This design was run with modified .lib files in place of the original ASAP7 PDK's. Gate delays, capacitances and power were changed (see the excerpt below), so these are not the results of the original ASAP7. The PDK's .lef, .gds and wire RC files are unchanged.

`config.mk`:
```
export PLATFORM = asap7
export DESIGN_NAME = fb_write_arbiter
export DESIGN_NICKNAME = d
export VERILOG_FILES = /design/src/rtl/fb_write_arbiter.sv
export SDC_FILE = /design/constraint.sdc
export NUM_CORES = 1
export LEC_CHECK = 0
export BC_NLDM_LIB_FILES = /design/modified/asap7sc7p5t_AO_RVT_FF_nldm_211120.lib /design/modified/asap7sc7p5t_INVBUF_RVT_FF_nldm_220122.lib /design/modified/asap7sc7p5t_OA_RVT_FF_nldm_211120.lib /design/modified/asap7sc7p5t_SIMPLE_RVT_FF_nldm_211120.lib /design/modified/asap7sc7p5t_SEQ_RVT_FF_nldm_220123.lib
export BUFFER_PORTS_ARGS = -buffer_cell BUFx2_ASAP7_75t_R
export CAP_MARGIN = 20
export CORE_MARGIN = 2.5
export CORE_UTILIZATION = 50
export CORNER = BC
export DETAILED_ROUTE_END_ITERATION = 8
export PLACE_DENSITY = 0.82
export SLEW_MARGIN = 20
export SYNTH_ARGS = -nofsm -noshare
export SYNTH_HDL_FRONTEND = slang
export SYNTH_SLANG_ARGS = --single-unit
```
`constraint.sdc`:
```
# times in ps, capacitances in fF
create_clock -name aclk -period 220 [get_ports aclk]
set_input_delay 44 -clock aclk [delete_from_list [all_inputs] [get_ports aclk]]
set_output_delay 44 -clock aclk [all_outputs]
set_load 5 [all_outputs]
```
`src/rtl/fb_write_arbiter.sv`:
```
// Round-robin owner of frame_buffer's pixel-write port; a client may burst up to MAX_BURST grants while others wait.
// Latency: fb_req rises two edges after cl_req is sampled; no pixel is accepted while fb_busy is high or a write is in flight.
module fb_write_arbiter #(
    parameter int NUM_CLIENTS = 2,
    parameter int PIXEL_WIDTH = 16,
    parameter int MAX_BURST   = 4,
    localparam int ID_W = (NUM_CLIENTS > 1) ? $clog2(NUM_CLIENTS) : 1
) (
    input  logic                               aclk,
    input  logic                               aresetn,
    input  logic [NUM_CLIENTS-1:0]             cl_req,
    input  logic [NUM_CLIENTS*16-1:0]          cl_x,
    input  logic [NUM_CLIENTS*16-1:0]          cl_y,
    input  logic [NUM_CLIENTS*PIXEL_WIDTH-1:0] cl_pixel,
    output logic [NUM_CLIENTS-1:0]             cl_resp,
    output logic                               fb_req,
    output logic [15:0]                        fb_x,
    output logic [15:0]                        fb_y,
    output logic [PIXEL_WIDTH-1:0]             fb_pixel,
    input  logic                               fb_resp,
    input  logic                               fb_busy,
    output logic [ID_W-1:0]                    grant_id,
    output logic                               arb_busy
);

    localparam int BCNT_W = 8;

    typedef enum logic [1:0] {S_IDLE, S_ISSUE, S_WAIT} state_t;

    state_t                 state_q, state_d;
    logic                   do_grant, do_done;
    logic [ID_W-1:0]        rr_ptr;
    logic [BCNT_W-1:0]      burst_cnt;
    logic [ID_W-1:0]        rr_id, win_id;
    logic                   rr_hit, owner_keeps;
    logic [2*NUM_CLIENTS-1:0] req_rot;
    int                     rr_sum;
    logic [15:0]            sel_x, sel_y;
    logic [PIXEL_WIDTH-1:0] sel_pix;

    // Requests rotated so bit k corresponds to client (rr_ptr + k) mod NUM_CLIENTS.
    assign req_rot = {cl_req, cl_req} >> rr_ptr;

    always_comb begin
        rr_id  = '0;
        rr_hit = 1'b0;
        rr_sum = 0;
        for (int k = 0; k < NUM_CLIENTS; k++) begin
            if (!rr_hit && req_rot[k]) begin
                rr_hit = 1'b1;
                rr_sum = int'(rr_ptr) + k;
                if (rr_sum >= NUM_CLIENTS) begin
                    rr_sum = rr_sum - NUM_CLIENTS;
                end
                rr_id = ID_W'(rr_sum);
            end
        end
    end

    assign owner_keeps = (|(cl_req & (NUM_CLIENTS'(1) << grant_id)))
                         && (burst_cnt < BCNT_W'(MAX_BURST));
    assign win_id      = owner_keeps ? grant_id : rr_id;

    always_comb begin
        sel_x   = '0;
        sel_y   = '0;
        sel_pix = '0;
        for (int i = 0; i < NUM_CLIENTS; i++) begin
            if (win_id == ID_W'(i)) begin
                sel_x   = cl_x[i*16 +: 16];
                sel_y   = cl_y[i*16 +: 16];
                sel_pix = cl_pixel[i*PIXEL_WIDTH +: PIXEL_WIDTH];
            end
        end
    end

    always_comb begin
        state_d  = state_q;
        do_grant = 1'b0;
        do_done  = 1'b0;
        case (state_q)
            S_IDLE: begin
                if ((|cl_req) && !fb_busy) begin
                    do_grant = 1'b1;
                    state_d  = S_ISSUE;
                end
            end
            S_ISSUE: state_d = S_WAIT;
            S_WAIT: begin
                if (fb_resp) begin
                    do_done = 1'b1;
                    state_d = S_IDLE;
                end
            end
            default: state_d = S_IDLE;
        endcase
    end

    always_ff @(posedge aclk or negedge aresetn) begin
        if (!aresetn) begin
            state_q   <= S_IDLE;
            fb_req    <= 1'b0;
            fb_x      <= '0;
            fb_y      <= '0;
            fb_pixel  <= '0;
            grant_id  <= '0;
            rr_ptr    <= '0;
            burst_cnt <= '0;
        end else begin
            state_q <= state_d;
            if (do_grant) begin
                fb_x     <= sel_x;
                fb_y     <= sel_y;
                fb_pixel <= sel_pix;
                grant_id <= win_id;
                // Saturating run length of the current owner; a new owner restarts at one.
                if (win_id != grant_id) begin
                    burst_cnt <= BCNT_W'(1);
                end else if (burst_cnt < BCNT_W'(MAX_BURST)) begin
                    burst_cnt <= burst_cnt + BCNT_W'(1);
                end
            end
            if (state_q == S_ISSUE) begin
                fb_req <= 1'b1;
            end
            if (do_done) begin
                fb_req   <= 1'b0;
                fb_x     <= '0;
                fb_y     <= '0;
                fb_pixel <= '0;
                rr_ptr   <= (grant_id == ID_W'(NUM_CLIENTS - 1)) ? '0 : grant_id + ID_W'(1);
            end
        end
    end

    assign cl_resp  = (state_q == S_WAIT && fb_resp) ? (NUM_CLIENTS'(1) << grant_id) : '0;
    assign arb_busy = (state_q != S_IDLE);

endmodule

```
`asap7_excerpts/config.mk`:
```
# From asap7/config.mk (excerpt)
# A value set with ?= is a default, which the design's own settings replace.
export DONT_USE_CELLS          = *x1p*_ASAP7* *xp*_ASAP7*
export DONT_USE_CELLS          += SDF* ICG*
export IO_PLACER_H             ?= M4
export IO_PLACER_V             ?= M5
export PLACE_DENSITY ?= 0.60
export MIN_ROUTING_LAYER       ?= M2
export MIN_CLK_ROUTING_LAYER   ?= M4
export MAX_ROUTING_LAYER       ?= M7
```
`asap7_excerpts/tech.lef`:
```
# From asap7/lef/asap7_tech_1x_201209.lef (excerpt)
LAYER M2
  TYPE ROUTING ;
  DIRECTION HORIZONTAL ;
  WIDTH 0.018 ;
  PITCH 0.045 0.036 ;
END M2
LAYER M3
  TYPE ROUTING ;
  DIRECTION VERTICAL ;
  PITCH 0.036 ;
  WIDTH 0.018 ;
END M3
LAYER M4
  TYPE ROUTING ;
  DIRECTION HORIZONTAL ;
  PITCH 0.048 ;
  WIDTH 0.024 ;
END M4
LAYER M5
  TYPE ROUTING ;
  DIRECTION VERTICAL ;
  PITCH 0.048 ;
  WIDTH 0.024 ;
END M5
LAYER M6
  TYPE ROUTING ;
  DIRECTION HORIZONTAL ;
  PITCH 0.064 ;
  WIDTH 0.032 ;
END M6
LAYER M7
  TYPE ROUTING ;
  DIRECTION VERTICAL ;
  PITCH 0.064 ;
  WIDTH 0.032 ;
  TYPE ROUTING ;
  DIRECTION VERTICAL ;
END M7
# From asap7/lef/asap7sc7p5t_28_R_1x_220121a.lef (excerpt)
SITE asap7sc7p5t
  CLASS CORE ;
  SIZE 0.054 BY 0.270 ;
END asap7sc7p5t
```
`asap7_excerpts/setRC.tcl`:
```
# From asap7/setRC.tcl (excerpt)
# Resistance in kohm and capacitance in fF, per um of wire. Final timing uses extracted values instead.
set_layer_rc -layer M2 -resistance 4.62311E-02 -capacitance 1.84542E-01
set_layer_rc -layer M3 -resistance 3.63251E-02 -capacitance 1.53955E-01
set_layer_rc -layer M4 -resistance 2.03083E-02 -capacitance 1.89434E-01
set_layer_rc -layer M5 -resistance 1.93005E-02 -capacitance 1.71593E-01
set_layer_rc -layer M6 -resistance 1.18619E-02 -capacitance 1.76146E-01
set_layer_rc -layer M7 -resistance 1.25311E-02 -capacitance 1.47030E-01
set_wire_rc -signal -resistance 3.23151E-02 -capacitance 1.73323E-01
set_wire_rc -clock -resistance 5.13971E-02 -capacitance 1.44549E-01
```
`asap7_excerpts/modified/cells.lib`:
```
/* Modified .lib (not the original ASAP7 values) */
/* An excerpt, not the whole library; the values are the modified ones that the flow read. It holds,
   for a selection of cell families, the type with the most total area after synthesis (run 1). It
   also covers part of the worst setup path after layout (run 1). Delay tables are given for some
   arcs of that path, cut to the rows and columns near its slews and loads. The other tables are
   samples, cut to their first index points. Units and nominal conditions, the same in each file,
   are given once. Other cells, attributes and tables are omitted. */
/* /design/modified/asap7sc7p5t_AO_RVT_FF_nldm_211120.lib (modified) */
library (asap7sc7p5t_AO_RVT_FF_nldm_211120) {
  delay_model : table_lookup;
  capacitive_load_unit (1,ff);
  leakage_power_unit : "1pW";
  time_unit : "1ps";
  voltage_unit : "1V";
  nom_voltage : 0.77;
  lu_table_template (delay_template_7x7_x1) {
    variable_1 : input_net_transition;
    variable_2 : total_output_net_capacitance;
  }
  power_lut_template (power_template_7x7_x1) {
    variable_1 : input_transition_time;
    variable_2 : total_output_net_capacitance;
  }
  cell (AO221x1_ASAP7_75t_R) {
    area : 0.1458;
    leakage_power () {
      value : 159.15;
    }
    pin (Y) {
      direction : output;
      function : "(A1 * A2) + (B1 * B2) + (C)";
      max_capacitance : 46.08;
      timing () {
        related_pin : "A1";
        timing_sense : positive_unate;
        timing_type : combinational;
        cell_rise (delay_template_7x7_x1) {
          index_1 ("5, 10");
          index_2 ("0.72, 1.44, 2.88");
          values ( \
            "19.8954, 22.4486, 26.8362", \
            "21.2331, 23.7897, 28.1903" \
          );
        }
      }
      internal_power () {
        related_pin : "C";
        when : "(!A1 * !A2 * !B1 * !B2)";
        rise_power (power_template_7x7_x1) {
          index_1 ("5, 10");
          index_2 ("0.72, 1.44");
          values ( \
            "0.118918, 0.123682", \
            "0.115429, 0.11997" \
          );
        }
      }
    }
    pin (A1) {
      direction : input;
      capacitance : 0.61879;
      rise_capacitance : 0.609918;
      fall_capacitance : 0.61879;
    }
    pin (A2) {
      direction : input;
      capacitance : 0.57845;
      rise_capacitance : 0.575094;
      fall_capacitance : 0.57845;
    }
    pin (B1) {
      direction : input;
      capacitance : 0.673113;
      rise_capacitance : 0.673097;
      fall_capacitance : 0.673113;
    }
    pin (B2) {
      direction : input;
      capacitance : 0.634351;
      rise_capacitance : 0.634351;
      fall_capacitance : 0.628363;
    }
    pin (C) {
      direction : input;
      capacitance : 0.630606;
      rise_capacitance : 0.621492;
      fall_capacitance : 0.630606;
    }
  }
}
/* /design/modified/asap7sc7p5t_INVBUF_RVT_FF_nldm_220122.lib (modified) */
library (asap7sc7p5t_INVBUF_RVT_FF_nldm_211120) {
  lu_table_template (delay_template_7x7_x1) {
    variable_1 : input_net_transition;
    variable_2 : total_output_net_capacitance;
  }
  cell (BUFx2_ASAP7_75t_R) {
    area : 0.0729;
    leakage_power () {
      value : 144.384;
    }
    pin (Y) {
      direction : output;
      function : "A";
      max_capacitance : 92.16;
      timing () {
        related_pin : "A";
        timing_sense : positive_unate;
        timing_type : combinational;
        cell_rise (delay_template_7x7_x1) {
          index_1 ("5, 10");
          index_2 ("2.88, 5.76, 11.52");
          values ( \
            "15.9031, 20.2092, 28.3572", \
            "17.516, 21.8248, 29.9713" \
          );
        }
      }
    }
    pin (A) {
      direction : input;
      capacitance : 0.559731;
      rise_capacitance : 0.559731;
      fall_capacitance : 0.559405;
    }
  }
  cell (INVx1_ASAP7_75t_R) {
    area : 0.04374;
    leakage_power () {
      value : 48.9243;
    }
    pin (Y) {
      direction : output;
      function : "!A";
      max_capacitance : 46.08;
    }
    pin (A) {
      direction : input;
      capacitance : 0.622182;
      rise_capacitance : 0.622147;
      fall_capacitance : 0.622182;
    }
  }
  cell (INVx2_ASAP7_75t_R) {
    area : 0.05832;
    pin (Y) {
      direction : output;
      function : "!A";
      max_capacitance : 92.16;
      timing () {
        related_pin : "A";
        timing_sense : negative_unate;
        timing_type : combinational;
        cell_rise (delay_template_7x7_x1) {
          index_1 ("5, 10, 20");
          index_2 ("1.44, 2.88, 5.76, 11.52");
          values ( \
            "4.01075, 5.6048, 8.77695, 14.9903", \
            "5.14751, 6.994, 10.1109, 16.3704", \
            "6.77234, 9.23558, 12.9879, 19.2445" \
          );
        }
      }
    }
    pin (A) {
      direction : input;
      capacitance : 1.20161;
      rise_capacitance : 1.20074;
      fall_capacitance : 1.20161;
    }
  }
}
/* /design/modified/asap7sc7p5t_OA_RVT_FF_nldm_211120.lib (modified) */
library (asap7sc7p5t_OA_RVT_FF_nldm_211120) {
  lu_table_template (delay_template_7x7_x1) {
    variable_1 : input_net_transition;
    variable_2 : total_output_net_capacitance;
  }
  cell (OAI21x1_ASAP7_75t_R) {
    area : 0.11664;
    leakage_power () {
      value : 271.977;
    }
    pin (Y) {
      direction : output;
      function : "(!A1 * !A2) + (!B)";
      max_capacitance : 46.08;
      timing () {
        related_pin : "A1";
        timing_sense : negative_unate;
        timing_type : combinational;
        cell_rise (delay_template_7x7_x1) {
          index_1 ("5, 10");
          index_2 ("0.72, 1.44");
          values ( \
            "10.5975, 13.2607", \
            "12.69, 15.3114" \
          );
        }
      }
    }
    pin (A1) {
      direction : input;
      capacitance : 1.02854;
      rise_capacitance : 1.02854;
      fall_capacitance : 1.01668;
    }
    pin (A2) {
      direction : input;
      capacitance : 0.895504;
      rise_capacitance : 0.894416;
      fall_capacitance : 0.895504;
    }
    pin (B) {
      direction : input;
      capacitance : 1.14448;
      rise_capacitance : 1.14396;
      fall_capacitance : 1.14448;
    }
  }
}
/* /design/modified/asap7sc7p5t_SIMPLE_RVT_FF_nldm_211120.lib (modified) */
library (asap7sc7p5t_SIMPLE_RVT_FF_nldm_250407) {
  lu_table_template (delay_template_7x7) {
    variable_1 : input_net_transition;
    variable_2 : total_output_net_capacitance;
  }
  power_lut_template (power_template_7x7) {
    variable_1 : input_transition_time;
    variable_2 : total_output_net_capacitance;
  }
  cell (AND2x2_ASAP7_75t_R) {
    area : 0.08748;
    cell_leakage_power : 149.879;
    leakage_power () {
      value : 149.879;
    }
    pin (Y) {
      direction : output;
      function : "(A * B)";
      max_capacitance : 92.16;
      timing () {
        related_pin : "B";
        timing_sense : positive_unate;
        timing_type : combinational;
        cell_rise (delay_template_7x7) {
          index_1 ("5, 10, 20");
          index_2 ("1.44, 2.88");
          values ( \
            "15.4258, 18.0878", \
            "16.9678, 19.6184", \
            "19.7944, 22.4436" \
          );
        }
      }
      internal_power () {
        related_pin : "B";
        rise_power (power_template_7x7) {
          index_1 ("5, 10");
          index_2 ("1.44, 2.88");
          values ( \
            "0.750716, 0.775785", \
            "0.739365, 0.761277" \
          );
        }
      }
    }
    pin (A) {
      direction : input;
      capacitance : 0.537251;
      rise_capacitance : 0.537251;
      fall_capacitance : 0.526524;
    }
    pin (B) {
      direction : input;
      capacitance : 0.54816;
      rise_capacitance : 0.547332;
      fall_capacitance : 0.54816;
    }
  }
  cell (AND3x2_ASAP7_75t_R) {
    area : 0.10206;
    pin (Y) {
      direction : output;
      function : "(A * B * C)";
      max_capacitance : 92.16;
      timing () {
        related_pin : "B";
        timing_sense : positive_unate;
        timing_type : combinational;
        cell_rise (delay_template_7x7) {
          index_1 ("5, 10, 20, 40");
          index_2 ("2.88, 5.76");
          values ( \
            "24.825, 29.9761", \
            "25.854, 31.0015", \
            "27.9746, 33.1108", \
            "31.5488, 36.7856" \
          );
        }
      }
    }
    pin (A) {
      direction : input;
      capacitance : 0.62142;
      rise_capacitance : 0.620602;
      fall_capacitance : 0.62142;
    }
    pin (B) {
      direction : input;
      capacitance : 0.581718;
      rise_capacitance : 0.581718;
      fall_capacitance : 0.571283;
    }
    pin (C) {
      direction : input;
      capacitance : 0.613242;
      rise_capacitance : 0.613242;
      fall_capacitance : 0.601992;
    }
  }
  cell (NAND2x1_ASAP7_75t_R) {
    area : 0.08748;
    cell_leakage_power : 131.441;
    leakage_power () {
      value : 131.441;
    }
    pin (Y) {
      direction : output;
      function : "(!A) + (!B)";
      max_capacitance : 46.08;
      timing () {
        related_pin : "A";
        timing_sense : negative_unate;
        timing_type : combinational;
        cell_rise (delay_template_7x7) {
          index_1 ("5, 10, 20");
          index_2 ("0.72, 1.44, 2.88");
          values ( \
            "6.35905, 8.0009, 11.1924", \
            "7.70306, 9.35472, 12.568", \
            "10.0813, 12.0465, 15.3865" \
          );
        }
      }
    }
    pin (A) {
      direction : input;
      capacitance : 1.20846;
      rise_capacitance : 1.20846;
      fall_capacitance : 1.17075;
    }
    pin (B) {
      direction : input;
      capacitance : 1.21022;
      rise_capacitance : 1.20841;
      fall_capacitance : 1.21022;
    }
  }
  cell (NOR2x1_ASAP7_75t_R) {
    area : 0.08748;
    cell_leakage_power : 122.481;
    leakage_power () {
      value : 122.481;
    }
    pin (Y) {
      direction : output;
      function : "(!A * !B)";
      max_capacitance : 46.08;
      timing () {
        related_pin : "A";
        timing_sense : negative_unate;
        timing_type : combinational;
        cell_rise (delay_template_7x7) {
          index_1 ("5, 10");
          index_2 ("0.72, 1.44");
          values ( \
            "6.10934, 7.81028", \
            "7.20671, 8.96194" \
          );
        }
      }
    }
    pin (A) {
      direction : input;
      capacitance : 1.05676;
      rise_capacitance : 1.02117;
      fall_capacitance : 1.05676;
    }
    pin (B) {
      direction : input;
      capacitance : 1.07106;
      rise_capacitance : 1.07106;
      fall_capacitance : 1.06916;
    }
  }
  cell (OR2x2_ASAP7_75t_R) {
    area : 0.08748;
    cell_leakage_power : 183.694;
    leakage_power () {
      value : 183.694;
    }
    pin (Y) {
      direction : output;
      function : "(A) + (B)";
      max_capacitance : 92.16;
      timing () {
        related_pin : "A";
        timing_sense : positive_unate;
        timing_type : combinational;
        cell_rise (delay_template_7x7) {
          index_1 ("5, 10, 20");
          index_2 ("1.44, 2.88, 5.76");
          values ( \
            "14.2837, 16.639, 20.7911", \
            "15.8444, 18.1936, 22.3534", \
            "18.7859, 21.135, 25.2838" \
          );
        }
      }
    }
    pin (A) {
      direction : input;
      capacitance : 0.671719;
      rise_capacitance : 0.656968;
      fall_capacitance : 0.671719;
    }
    pin (B) {
      direction : input;
      capacitance : 0.669289;
      rise_capacitance : 0.669289;
      fall_capacitance : 0.668621;
    }
  }
  cell (TIEHIx1_ASAP7_75t_R) {
    area : 0.04374;
    cell_leakage_power : 1.45294;
    leakage_power () {
      value : 1.45294;
    }
    pin (H) {
      direction : output;
      function : "1";
    }
  }
}
/* /design/modified/asap7sc7p5t_SEQ_RVT_FF_nldm_220123.lib (modified) */
library (asap7sc7p5t_SEQ_RVT_FF_nldm_220123) {
  lu_table_template (delay_template_7x7) {
    variable_1 : input_net_transition;
    variable_2 : total_output_net_capacitance;
  }
  power_lut_template (passive_power_template_7x1) {
    variable_1 : input_transition_time;
  }
  cell (DFFASRHQNx1_ASAP7_75t_R) {
    area : 0.37908;
    leakage_power () {
      value : 507.185;
    }
    pin (QN) {
      direction : output;
      function : "IQN";
      max_capacitance : 46.08;
      timing () {
        related_pin : "CLK";
        timing_sense : non_unate;
        timing_type : rising_edge;
        cell_fall (delay_template_7x7) {
          index_1 ("20, 40, 80");
          index_2 ("1.44, 2.88, 5.76");
          values ( \
            "39.8488, 45.4782, 54.0497", \
            "43.5394, 49.1607, 57.7391", \
            "48.4417, 54.0662, 62.6407" \
          );
        }
      }
    }
    pin (CLK) {
      direction : input;
      capacitance : 0.508184;
      rise_capacitance : 0.508184;
      fall_capacitance : 0.507988;
      internal_power () {
        when : "(!D * !RESETN * !SETN * !QN)";
        rise_power (passive_power_template_7x1) {
          index_1 ("5, 10, 20");
          values ( \
            "0.311085, 0.306584, 0.302224" \
          );
        }
      }
    }
    pin (D) {
      direction : input;
      capacitance : 0.629663;
      rise_capacitance : 0.629663;
      fall_capacitance : 0.626716;
    }
    pin (RESETN) {
      direction : input;
      capacitance : 0.810938;
      rise_capacitance : 0.810938;
      fall_capacitance : 0.808306;
    }
    pin (SETN) {
      direction : input;
      capacitance : 1.1761;
      rise_capacitance : 1.17373;
      fall_capacitance : 1.1761;
    }
    ff (IQN,IQNN) {
      clear : "!SETN";
      clocked_on : "CLK";
      next_state : "!D";
      preset : "!RESETN";
    }
  }
}
```
(results with the modified .lib)
Word-level counts from Yosys, hierarchy flattened

Cells that the tools add are included.

Logic and storage cells: 67
Bits in registers: 61
Bits of input ports: 102

Bitwise operators: 1
$add $sub $neg: 5
Magnitude comparators: 3
Equal/unequal tests: 5
Shifts and indexed selects: 2
Multiplexer cells: 28
Reductions and logical operators: 15

Operator list:

| cell                | number |
|---|---|
| $mux 16             | 9 |
| $mux 8              | 2 |
| $mux 1              | 13 |
| $add 8x1->8 const B | 1 |
| $lt 8x3->1 const B  | 1 |
| $reduce_bool 2->1   | 4 |
| $mux 2              | 3 |
| $pmux 2 s3          | 1 |
| $logic_and 1x1->1   | 4 |
| $ne 2x2->1 const B  | 2 |
| $reduce_and 2->1    | 2 |
| $reduce_or 2->1     | 2 |
| $shr 4x1->2         | 1 |
| $add 1x1->2 const B | 1 |
| $and 2x2->2         | 1 |
| $eq 2x1->1 const B  | 1 |
| $eq 2x2->1 const B  | 1 |
| $ge 1x2->1 const B  | 1 |
| $ge 2x2->1 const B  | 1 |
| $logic_not 1->1     | 2 |
| $logic_not 2->1     | 1 |
| $shl 1x1->2 const A | 1 |
| $sub 1x1->1 const B | 2 |
| $add 1x1->1 const B | 1 |
| $ne 1x1->1          | 1 |

Depth between registers and ports, before layout

Gate-level depths: netlist (run 1).

Word-level depth: 9
Depth in mapped cells: 7
Depth with buffers taken out: 5

Least setup slack after synthesis (run 1)

Ideal clock, no wire load.

Kind: register to register
Start: reg burst_cnt[2]
End: reg fb_pixel[10]
Setup time: 13.2 ps
Stages on the path, launching flop included: 8
Required time: 206.8 ps
Arrival: 182.7 ps
Slack: 24.1 ps
Path through: DFFASRHQNx1 AND4x2 OR2x6 AND3x4 BUFx6f BUFx12f AND3x1 AO221x2

Longest elaborated chain between the ends: 6

RTL lines:

| what                     | RTL line | source |
|---|---|---|
| start: declaration       | 33       | `logic [BCNT_W-1:0] burst_cnt;` |
| start signal: assignment | 120      | `burst_cnt <= burst_cnt + BCNT_W'(1);` |
| $lt 8x3->1               | 61       | `&& (burst_cnt < BCNT_W'(MAX_BURST));` |
| $logic_and 1x1->1        | 61       |  |
| $mux 1                   | 62       | `assign win_id = owner_keeps ? grant_id : rr_id;` |
| $mux 16                  | 69       | `if (win_id == ID_W'(i)) begin` |
| $mux 16                  | 111      | `if (do_grant) begin` |
| $mux 16                  | 126      | `if (do_done) begin` |
| end signal: assignment   | 114      | `fb_pixel <= sel_pix;` |
| end: declaration         | 19       | `output logic [PIXEL_WIDTH-1:0] fb_pixel,` |

Every way passes these cells. The select of a mux whose other input is x is not followed.
A chain may end at the register's enable or synchronous reset.

Worst setup path after layout (run 1)

Start: reg state_q[1]
End: out cl_resp[1]

Longest elaborated chain between the ends: 3

RTL lines:

| what                     | RTL line | source |
|---|---|---|
| start: declaration       | 30       | `state_t state_q, state_d;` |
| start signal: assignment | 110      | `state_q <= state_d;` |
| $eq 2x2->1               | 136      | `assign cl_resp = (state_q == S_WAIT && fb_resp) ? (NUM_CLIENTS'(1) << grant_id) : '0;` |
| $logic_and 1x1->1        | 136      |  |
| $mux 2                   | 136      |  |
| end: declaration         | 15       | `output logic [NUM_CLIENTS-1:0] cl_resp,` |

Every way passes these cells.

Cells and area after synthesis (run 1), for the excerpt's cell types

Instances and area:

| cell type                     | number | total area (µm²) |
|---|---|---|
| DFFASRHQNx1                   | 61     | 23.124 |
| AO221x1                       | 38     | 5.540 |
| AND2x2                        | 53     | 4.636 |
| INVx1                         | 55     | 2.406 |
| BUFx2                         | 17     | 1.239 |
| NOR2x1                        | 8      | 0.700 |
| NAND2x1                       | 5      | 0.437 |
| OAI21x1                       | 2      | 0.233 |
| OR2x2                         | 2      | 0.175 |
| TIEHIx1                       | 1      | 0.044 |
| types not in the excerpt (17) | 94     | 9.856 |
| total                         | 336    | 48.391 |

Slew, load and delay along the final worst setup path (run 1)

With extracted wires. A load is pins plus wire; the timer also models wire resistance, so a delay can differ from the table's value at that load.

Kind: register to output
Launch clock arrival: 47.6 ps

Arcs:

| cell type   | arc       | edge in and out | wire delay to the input (ps) | input transition (ps) | fanout | output load (fF) | cell delay (ps) |
|---|---|---|---|---|---|---|---|
| DFFASRHQNx1 | CLK to QN | rise to fall    | 0.0                          | 26.0                  | 2      | 1.93             | 42.8 |
| INVx2       | A to Y    | fall to rise    | 0.1                          | 19.7                  | 4      | 4.04             | 10.5 |
| AND3x2      | B to Y    | rise to rise    | 0.2                          | 14.0                  | 4      | 3.69             | 28.0 |
| AND2x2      | B to Y    | rise to rise    | 0.2                          | 18.5                  | 1      | 0.65             | 17.9 |
| BUFx2       | A to Y    | rise to rise    | 0.0                          | 6.8                   | 1      | 5.31             | 19.7 |

Arrival: 167.9 ps
Required time: 176.0 ps
Slack: 8.1 ps

(results with the modified .lib)
==> results of run 1 <==
## per-layer routing
layer  wire, um  up-vias  share of wire (%)
M1            -     1518                  -
M6            0        0                  0
M2          463     2142                 33
M7            0        -                  0
M3          575      367                 41
M4          225      109                 16
M5          148        0                 10
## cells by family (layout without fill, tap and decap cells)
kind of cell	Yosys count	after routing	share of synthesized area [%]
flip-flops	61	61	47.8
AO/OA/AOI/OAI	59	59	17.3
buffers and inverters	83	240	10.1
AND/OR/NAND/NOR	132	132	24.7
other	1	61	0.0904
## placed cells by master, fill, tap and decap left out
cell type / n
AND2x2: 53
AND3x1: 50
AND3x2: 1
AND3x4: 1
AND4x1: 4
AND4x2: 2
AND5x1: 1
AO21x1: 3
AO221x1: 38
AO221x2: 10
AOI21x1: 4
AOI22x1: 1
BUFx12: 2
BUFx2: 163
BUFx3: 9
BUFx4f: 2
BUFx6f: 7
DFFASRHQNx1: 61
INVx1: 54
INVx2: 1
INVx3: 2
NAND2x1: 5
NAND3x1: 1
NOR2x1: 8
OA21x2: 1
OAI21x1: 2
OR2x2: 2
OR2x6: 1
OR3x1: 2
OR4x1: 1
TIEHIx1: 61
## registers in the layout, indices dropped and copies added (netlist names)
signal     count
burst_cnt      8
fb_pixel      16
fb_req         1
fb_x          16
fb_y          16
grant_id       1
rr_ptr         1
state_q        2
## stage by stage
step                      total power [W]  hold slack, ps
after global routing              0.00227            8.38
after global placement            0.00191            34.9
after floorplan                   0.00162            29.0
after detailed placement          0.00192            34.7
final                             0.00219            10.0
after CTS                         0.00220            10.9
## power groups by stage
stage / registers [W] / clock network, W / logic [W]
5_1_grt: 0.000693 / 0.000298 / 0.00128
4_1_cts: 0.000685 / 0.000284 / 0.00123
2_1_floorplan: 0.000688 / 0 / 0.000928
3_5_place_dp: 0.000701 / 0 / 0.00122
6_report: 0.000685 / 0.000281 / 0.00122
3_3_place_gp: 0.000697 / 0 / 0.00121
## path summary, 6_finish.rpt
kind                              start      endpoint  slack [ps]  depth (start not counted)
max                          state_q[1]    cl_resp[1]           8                          4
min                             aresetn       fb_x[2]          10                          1
max reg2reg                burst_cnt[2]   fb_pixel[9]          18                          6
min reg2reg                burst_cnt[3]  burst_cnt[3]          35                          1
max in group asynchronous       aresetn      fb_y[12]         146                          2
min in group aclk               fb_resp    state_q[1]          18                          3
## area by class of cell
cell class              instances  area (um^2)  area share [%]
repair buffers                169         13.0            19.9
multi-input cells             191         20.4            31.2
clock buffers                  14         1.43            2.19
well taps                      70         2.04            3.13
flip-flops and latches         61         23.1            35.5
clock inverters                 2        0.146           0.224
tie cells                      61         2.67            4.10
inverters                      55         2.42            3.72
## timing repair
item / CTS / global route
hold buffers: 0 / 0
setup buffers: 2 / 0
endpoints found under the setup margin: 2 / 2
gates resized for setup: 1 / 2
gates cloned: 0 / 0
==> metrics.log, run 1 <==
INFO  metric p_seq_share = 31.3%
INFO  metric fmax = 4720 MHz
INFO  metric grt_util_all_layers = 7.48%
INFO  metric setup_slack = 8.06 ps
INFO  metric first_global_vias = 3813
INFO  metric detailroute.via_count = 4136
INFO  metric syn_to_final_growth = 34.6%
INFO  metric post_synth_instance_area = 48.4 um^2
INFO  metric antenna_cells = 0
INFO  metric timing.critical_path.required = 176 ps
INFO  metric cts.sink_count = 61
INFO  metric wire_length_of_the_first_global_routing_pass = 2.11 mm
INFO  metric global_route.usage.m4 = 4.98%
INFO  metric power_switching = 0.000970 W
INFO  metric critPathKind = flip-flop to output pin
INFO  metric insertion_delay = 48 ps
INFO  metric synth-seq-cells = 61
INFO  metric path_buf_inv = 2
INFO  metric core.rowCount = 35
INFO  metric clk_pin_slew_worst_paths = 26 ps
INFO  metric cts_tree = done
INFO  metric avgSynthCellArea = 0.144 um^2
INFO  metric timing.critical_path.slowest_cell_delay = 43 ps
INFO  metric avgRoutedWirePerCell = 2.27 um
INFO  metric fin_tns_setup = 0 ps
INFO  metric min_period_over_period = 96.3%
INFO  metric die_area = 220 um^2
INFO  metric worst_path_dominant_cell_family = simple AND/OR/NAND/NOR gates
INFO  metric final_period_minus_worst_setup_slack = 212 ps
INFO  metric firstDrtPassIters = 4
INFO  metric synth_top_cells_by_area = DFFASRHQNx1 (48%), AO221x1 (11%), AND2x2 (9.6%), AND3x1 (9.2%), INVx1 (5.0%)
INFO  metric synth_largest_area_cell = DFFASRHQNx1
INFO  metric pwr-share-comb = 55.9%
INFO  metric hold_class = input pin to async pin
INFO  metric drv_slew = 0
INFO  metric top_usage_layer = M2
INFO  metric cp_slowest_cell = DFFASRHQNx1
INFO  metric grt_remaining_overflow = 0
INFO  metric htreeDepth = 3
INFO  metric crit_path_capture_type = output pin
INFO  metric leakagePower = 59.6 nW
INFO  metric syn-instance-count = 336
INFO  metric synth_top_area_share = 47.8%
INFO  metric sw_share = 44.3%
INFO  metric postSynth.asyncResetShare = 100%
INFO  metric fin_skew = 5.29 ps
INFO  metric globalRoutem3Util = 12.5%
INFO  metric critical_path.max_fanout = 4
INFO  metric rsz_0062_raised_after_global_routing = no
INFO  metric io-pin-count = 155
INFO  metric finalInstanceArea = 65.1 um^2
INFO  metric max_cap_viol_count = 0
INFO  metric fin_nets = 650
INFO  metric die_w = 14.8 um
INFO  metric drtAntennaViolNets = 0
INFO  metric clock_tree_buf_depth = 2
INFO  metric dieHeight = 14.8 um
INFO  metric synth_seq_area_share = 47.8%
INFO  metric pre_cts_ws = 13.9 ps
INFO  metric nFillCells = 487
INFO  metric drive_above_1_share = 46.5%
INFO  metric grtUsagem2 = 14.8%
INFO  metric synth.yosys.warnings = 1
INFO  metric power_report.internal_total = 0.00122 W
INFO  metric gp_routability_congestion = 0.562
INFO  metric count_of_buffers_inserted_at_the_top_level_ports = 154
INFO  metric pin_count_of_the_biggest_net_entering_global_routing = 39
INFO  metric crit_arrival = 168 ps
INFO  metric cts_root_buffer = BUFx2
INFO  metric postRouteWirelength = 1.41 mm
INFO  metric dominant_register_cell_in_the_synthesized_netlist = DFFASRHQNx1
INFO  metric power.density_cell_area = 33600 mW/mm^2
INFO  metric synthDistinctLibCells = 27
INFO  metric timing.slew.headroom = 70.0%
INFO  metric core_region_area = 92.4 um^2
INFO  metric worst-slew-pin-transition = 95.9 ps
INFO  metric path_cells = INVx2, AND3x2, AND2x2, BUFx2
INFO  metric placedCellCount = 605
INFO  metric routed_via_density = 6.64
INFO  metric final_core_utilization = 70.5%
INFO  metric tritoncts.num_buffers = 9
INFO  metric detailed_place.area = 63.4 um^2
INFO  metric synth.cells.most_frequent = DFFASRHQNx1 (61), INVx1 (55), AND2x2 (53)
INFO  metric outcome = completed
INFO  metric drcViolationCount = 0
INFO  metric initial_core_util = 52.4%
INFO  metric setup.worst_path.start_class = flip-flop
INFO  metric hpwl = 1.14 mm
INFO  metric finalHoldViolCount = 0
INFO  metric setup_viol = 0
INFO  metric most_common_cell_in_the_synthesized_netlist = DFFASRHQNx1
INFO  metric clock_power_share = 12.8%
INFO  metric final_cell_count_no_fill = 623
INFO  metric detail_route.iter0.violations = 192
INFO  metric ir_drop = 9.86 mV
Note: power is estimated with default switching activity, not from simulation.
==> run 2: changes to the inputs <==
--- a/config.mk
+++ b/config.mk
@@ -14,4 +14,4 @@
 export DETAILED_ROUTE_END_ITERATION = 8
-export PLACE_DENSITY = 0.82
-export SLEW_MARGIN = 20
+export PLACE_DENSITY = 0.93
+export SLEW_MARGIN = 15
 export SYNTH_ARGS = -nofsm -noshare
--- a/constraint.sdc
+++ b/constraint.sdc
@@ -4,2 +4,2 @@
 set_output_delay 44 -clock aclk [all_outputs]
-set_load 5 [all_outputs]
+set_load 10 [all_outputs]
(results with the modified .lib)
==> run 2 against run 1 <==
Compared with the run above: routed wire length decreased by 0.14%; global-route usage decreased by 0.13 points; combinational power increased by 27%; sequential cell count unchanged; fmax increased by 0.83%; critical path type unchanged; highest routed layer unchanged.
==> metrics.log, run 2 (synthesis gave the netlist of run 1 again) <==
INFO  metric critPathKind = flip-flop to output pin
INFO  metric finalInstanceArea = 64.6 um^2
INFO  metric count_of_buffers_inserted_at_the_top_level_ports = 154
INFO  metric fin_skew = 4.21 ps
INFO  metric max_cap_viol_count = 0
INFO  metric first_global_vias = 3902
INFO  metric cts_hold_buf = 0
INFO  metric fin_nets = 646
INFO  metric wire_length_of_the_first_global_routing_pass = 2.08 mm
INFO  metric setup_viol = 0
INFO  metric dieHeight = 14.8 um
INFO  metric finalPower = 0.00250 W
INFO  metric timing.critical_path.required = 176 ps
INFO  metric cts_tree = done
INFO  metric r2r.worst_path.cells = 5
INFO  metric tritoncts.num_buffers = 9
INFO  metric crit-reg2reg-capture = fb_x[0]
INFO  metric drv_slew = 0
INFO  metric pre_cts_ws = 5.18 ps
INFO  metric routed_via_density = 6.62
INFO  metric setup.worst_path.start_class = flip-flop
INFO  metric pin_count_of_the_biggest_net_entering_global_routing = 62
INFO  metric worst-slew-pin-transition = 103 ps
INFO  metric detail_route.iter0.violations = 223
INFO  metric outcome = completed
INFO  metric fin_tns_setup = 0 ps
INFO  metric timing.slew.headroom = 67.7%
INFO  metric finalHoldViolCount = 0
INFO  metric detailed_place.area = 62.7 um^2
INFO  metric layout_commonest_cell = BUFx2
INFO  metric rsz_0062_raised_after_global_routing = no
INFO  metric syn_to_final_growth = 33.6%
INFO  metric htreeDepth = 3
INFO  metric multi_input_comb_area = 20.6 um^2
INFO  metric clk_pin_slew_worst_paths = 24 ps
INFO  metric setup_slack = 9.80 ps
INFO  metric min_period_over_period = 95.5%
INFO  metric crit_arrival = 166 ps
INFO  metric grt_util_all_layers = 7.36%
INFO  metric core.rowCount = 35
INFO  metric clock_tree_buf_depth = 2
INFO  metric ir_drop = 10.9 mV
INFO  metric most-common-layout-cells = BUFx2 (164), DFFASRHQNx1 (61), TIEHIx1 (61)
INFO  metric critical_path.max_fanout = 4
INFO  metric die_area = 220 um^2
INFO  metric final_period_minus_worst_setup_slack = 210 ps
INFO  metric insertion_delay = 46 ps
INFO  metric hold_class = input pin to async pin
INFO  metric avgRoutedWirePerCell = 2.28 um
INFO  metric gp_routability_congestion = 0.536
INFO  metric hold_ws = 10.8 ps
INFO  metric largest_registers = fb_pixel (16), fb_x (16), fb_y (16)
INFO  metric drive_above_1_share = 46.0%
INFO  metric hpwl = 1.13 mm
INFO  metric power.density_cell_area = 38700 mW/mm^2
INFO  metric detailroute.via_count = 4094
INFO  metric initial_core_util = 52.4%
INFO  metric crit_path_capture_type = output pin
INFO  metric io-pin-count = 155
INFO  metric die_w = 14.8 um
INFO  metric drcViolationCount = 0
INFO  metric antenna_cells = 0
INFO  metric nFillCells = 504
INFO  metric firstDrtPassIters = 4
INFO  metric grt_remaining_overflow = 0
INFO  metric cts_root_buffer = BUFx2
INFO  metric cts.sink_count = 61
INFO  metric drtAntennaViolNets = 0
INFO  metric sequential_cell_area = 23.1 um^2
INFO  metric core_region_area = 92.4 um^2
INFO  metric fmax = 4760 MHz
INFO  metric postRouteWirelength = 1.41 mm
INFO  metric leakagePower = 58.9 nW
INFO  metric ff2ff_setup_slack = 11 ps
INFO  metric worstReg2RegStart = burst_cnt[2]
run 2: cell types whose count changed in the layout (fill, tap and decap cells not counted):
| cell | change |
|---|---|
| BUFx6f | -4 |
| BUFx3 | -2 |
| AND3x4 | +1 |
| BUFx4f | +1 |
| INVx3 | -2 |
| BUFx2 | +1 |
run 2: worst max-delay path by stage:
stage,start,to,cells after the start
floorplan,burst_cnt[2],fb_pixel[10],7
finish,state_q[1],cl_resp[0],4
CTS,state_q[1],cl_resp[0],4
global route,state_q[1],cl_resp[0],4
detailed placement,cl_req[0],fb_pixel[7],6
global placement,cl_req[0],fb_pixel[9],6
run 2: layout make-up:
cell class | instances | share of cell area, %
Clock buffer | 15 | 2.26
Inverter | 55 | 3.74
Multi-Input combinational cell | 192 | 31.8
Sequential cell | 61 | 35.8
Tap cell | 70 | 3.16
Tie cell | 61 | 4.13
Timing Repair Buffer | 164 | 19.1
run 2: metrics by stage:
step / std cells / util [%]
finish: 618 / 70.0
global route: 618 / 70.0
CTS: 617 / 69.7
detailed placement: 600 / 67.9
global placement: 600 / 67.9
floorplan: 396 / -
run 2: where the power goes:
group          switching, W  total [W]  leakage [nW]  internal [W]
clock network      0.000142   0.000267          1.77      0.000124
registers         0.0000728   0.000686          18.0      0.000613
logic               0.00108    0.00155          39.1      0.000471
run 2: worst max-delay path, stage by stage, from the launching register on:
cell and delay [ps]:
DFFASRHQNx1 43, INVx2 11, AND3x4 25, AND2x2 19, BUFx4f 20
run 2: repair_timing:
item | 4_1_cts | 5_1_grt
setup endpoints to repair | 2 | 22
cloned | 0 | 1
resized for setup | 3 | 4
setup buffers | 2 | 0
run 2: per-layer routing:
metal	routed length (um)	vias up	GRT usage [%]	part of all wire, %
M7	0	-	0	0
M4	201	113	4.83	14
M3	590	323	12.6	42
M1	-	1511	-	-
M5	192	0	6.33	14
M6	0	0	0	0
M2	427	2147	13.0	30
==> run 3: changes to the inputs <==
--- a/config.mk
+++ b/config.mk
@@ -13,2 +13,3 @@
 export CORNER = BC
+export CTS_CLUSTER_SIZE = 20
 export DETAILED_ROUTE_END_ITERATION = 8
--- a/constraint.sdc
+++ b/constraint.sdc
@@ -4,2 +4,2 @@
 set_output_delay 44 -clock aclk [all_outputs]
-set_load 10 [all_outputs]
+set_load 2 [all_outputs]
(results with the modified .lib)
==> run 3 against run 2 <==
Compared with the run above: cell count up 0.16%; sequential power is essentially flat; register-to-register slack got worse by 3 ps; power is 22% lower; clock skew grew 1.0 ps; fmax is 0.98% lower; highest routed layer unchanged; utilization is 0.21 points lower.
==> metrics.log, run 3 (synthesis gave the netlist of run 1 again) <==
INFO  metric timing.critical_path.required = 176 ps
INFO  metric pwr-share-comb = 51.8%
INFO  metric worst-slew-pin-transition = 120 ps
INFO  metric most-common-layout-cells = BUFx2 (165), DFFASRHQNx1 (61), TIEHIx1 (61)
INFO  metric rsz_0062_raised_after_global_routing = no
INFO  metric worstReg2RegStart = burst_cnt[2]
INFO  metric die_w = 14.8 um
INFO  metric wire_length_of_the_first_global_routing_pass = 2.06 mm
INFO  metric drtAntennaViolNets = 0
INFO  metric fmax = 4710 MHz
INFO  metric leakagePower = 58.4 nW
INFO  metric avgRoutedWirePerCell = 2.23 um
INFO  metric io-pin-count = 155
INFO  metric initial_core_util = 52.4%
INFO  metric clock_tree_buf_depth = 2
INFO  metric die_area = 220 um^2
INFO  metric drcViolationCount = 0
INFO  metric crit_path_capture_type = output pin
INFO  metric cts.sink_count = 61
INFO  metric nFillCells = 479
INFO  metric power_report.internal_total = 0.00118 W
INFO  metric ff2ff_setup_slack = 8 ps
INFO  metric antenna_cells = 0
INFO  metric fin_nets = 646
INFO  metric hold_class = input pin to async pin
INFO  metric cp_slowest_cell = DFFASRHQNx1
INFO  metric final_cell_count_no_fill = 619
INFO  metric cts_tree = done
INFO  metric path_cells = BUFx3, AND3x4, AND2x2, BUFx2
INFO  metric r2r.worst_path.cells = 5
INFO  metric sw_share = 39.4%
INFO  metric crit-reg2reg-capture = fb_pixel[4]
INFO  metric cts_root_buffer = BUFx2
INFO  metric crit_arrival = 168 ps
INFO  metric tritoncts.num_buffers = 9
INFO  metric outcome = completed
INFO  metric count_of_buffers_inserted_at_the_top_level_ports = 154
INFO  metric finalPower = 0.00194 W
INFO  metric critical_path.max_fanout = 5
INFO  metric setup.worst_path.start = state_q[0]
INFO  metric setup.worst_path.start_class = flip-flop
INFO  metric core_region_area = 92.4 um^2
INFO  metric insertion_delay = 47 ps
INFO  metric routed_via_density = 6.66
INFO  metric critPathKind = flip-flop to output pin
INFO  metric grt_remaining_overflow = 0
INFO  metric timing.critical_path.slowest_cell_delay = 41 ps
INFO  metric clock_power_share = 13.0%
INFO  metric grt_util_all_layers = 7.27%
INFO  metric largest_registers = fb_pixel (16), fb_x (16), fb_y (16)
INFO  metric syn_to_final_growth = 33.2%
INFO  metric first_global_vias = 3857
INFO  metric dieHeight = 14.8 um
INFO  metric p_seq_share = 35.2%
INFO  metric placedCellCount = 601
INFO  metric fin_skew = 5.23 ps
INFO  metric power.density_cell_area = 30100 mW/mm^2
INFO  metric drive_above_1_share = 45.9%
INFO  metric htreeDepth = 3
INFO  metric timing.slew.headroom = 62.5%
INFO  metric min_period_over_period = 96.5%
INFO  metric setup_viol = 0
INFO  metric ir_drop = 8.96 mV
INFO  metric final_period_minus_worst_setup_slack = 212 ps
INFO  metric layout_commonest_cell = BUFx2
INFO  metric power_switching = 0.000764 W
INFO  metric pin_count_of_the_biggest_net_entering_global_routing = 62
INFO  metric clk_pin_slew_worst_paths = 26 ps
INFO  metric firstDrtPassIters = 4
INFO  metric finalHoldViolCount = 0
INFO  metric gp_routability_congestion = 0.537
INFO  metric fin_tns_setup = 0 ps
INFO  metric drv_slew = 0
INFO  metric postRouteWirelength = 1.38 mm
INFO  metric hpwl = 1.10 mm
INFO  metric core.rowCount = 35
INFO  metric detailroute.via_count = 4123
INFO  metric max_cap_viol_count = 0
INFO  metric detail_route.iter0.violations = 239
## run 3: cell types whose count changed in the layout (fill, tap and decap cells not counted)
cell	previous run	this run
INVx2	1	0
INVx1	54	55
BUFx12	2	1
INVx3	0	3
BUFx2	164	165
BUFx4f	3	1
## run 3: per-layer routing
| layer | GRT usage [%] | vias up | routed length, um | share of wire (%) |
|---|---|---|---|---|
| M7 | 0 | - | 0 | 0 |
| M6 | 0 | 0 | 0 | 0 |
| M5 | 6.23 | 0 | 187 | 14 |
| M4 | 4.90 | 105 | 225 | 16 |
| M3 | 12.3 | 398 | 567 | 41 |
| M2 | 13.0 | 2108 | 400 | 29 |
| M1 | - | 1512 | - | - |
## run 3: worst max-delay path: cells and delay by family (launching register included)
family / cells / cell delay [ps]
and+or+nand+nor: 2 / 42
DFF: 1 / 41
buffers and inverters: 2 / 37
## run 3: final cells by class
type	instances	area, um^2	share of cell area (%)
tie cells	61	2.67	4.14
inverters	55	2.41	3.73
repair buffers	164	12.3	19.0
clock buffers	13	1.15	1.79
clock inverters	3	0.219	0.339
multi-input cells	192	20.6	31.9
flip-flops and latches	61	23.1	35.9
well taps	70	2.04	3.17
## run 3: what timing repair did
action                     CTS  global route
setup buffers                1             0
pin swaps                    0             0
hold buffers                 0             0
setup endpoints to repair    2             4
gates cloned                 0             1
gates resized for setup      1             1
## run 3: how the worst max path moves through the flow
stage	to
6_report	cl_resp[0]
5_1_grt	cl_resp[0]
4_1_cts	cl_resp[0]
3_5_place_dp	fb_pixel[8]
3_3_place_gp	fb_pixel[9]
2_1_floorplan	fb_y[1]
## run 3: power groups by stage
stage / logic (W) / clock network, W / registers [W]
6_report: 0.00100 / 0.000252 / 0.000684
2_1_floorplan: 0.000727 / 0 / 0.000688
5_1_grt: 0.00106 / 0.000269 / 0.000695
3_3_place_gp: 0.000987 / 0 / 0.000695
4_1_cts: 0.00101 / 0.000254 / 0.000685
3_5_place_dp: 0.00100 / 0 / 0.000698
## run 3: metrics by stage
| stage | cell area (um^2) | util (%) | hold WS, ps | worst slack (ps) |
|---|---|---|---|---|
| after global routing | 64.4 | 69.8 | 8.17 | 1.25 |
| after detailed placement | 62.8 | 68.0 | 34.8 | 6.05 |
| after floorplan | 51.0 | - | 29.0 | 24.1 |
| after CTS | 64.2 | 69.6 | 15.6 | 1.59 |
| after global placement | 62.8 | 68.0 | 34.8 | 9.85 |
| final | 64.4 | 69.8 | 8.73 | 7.73 |
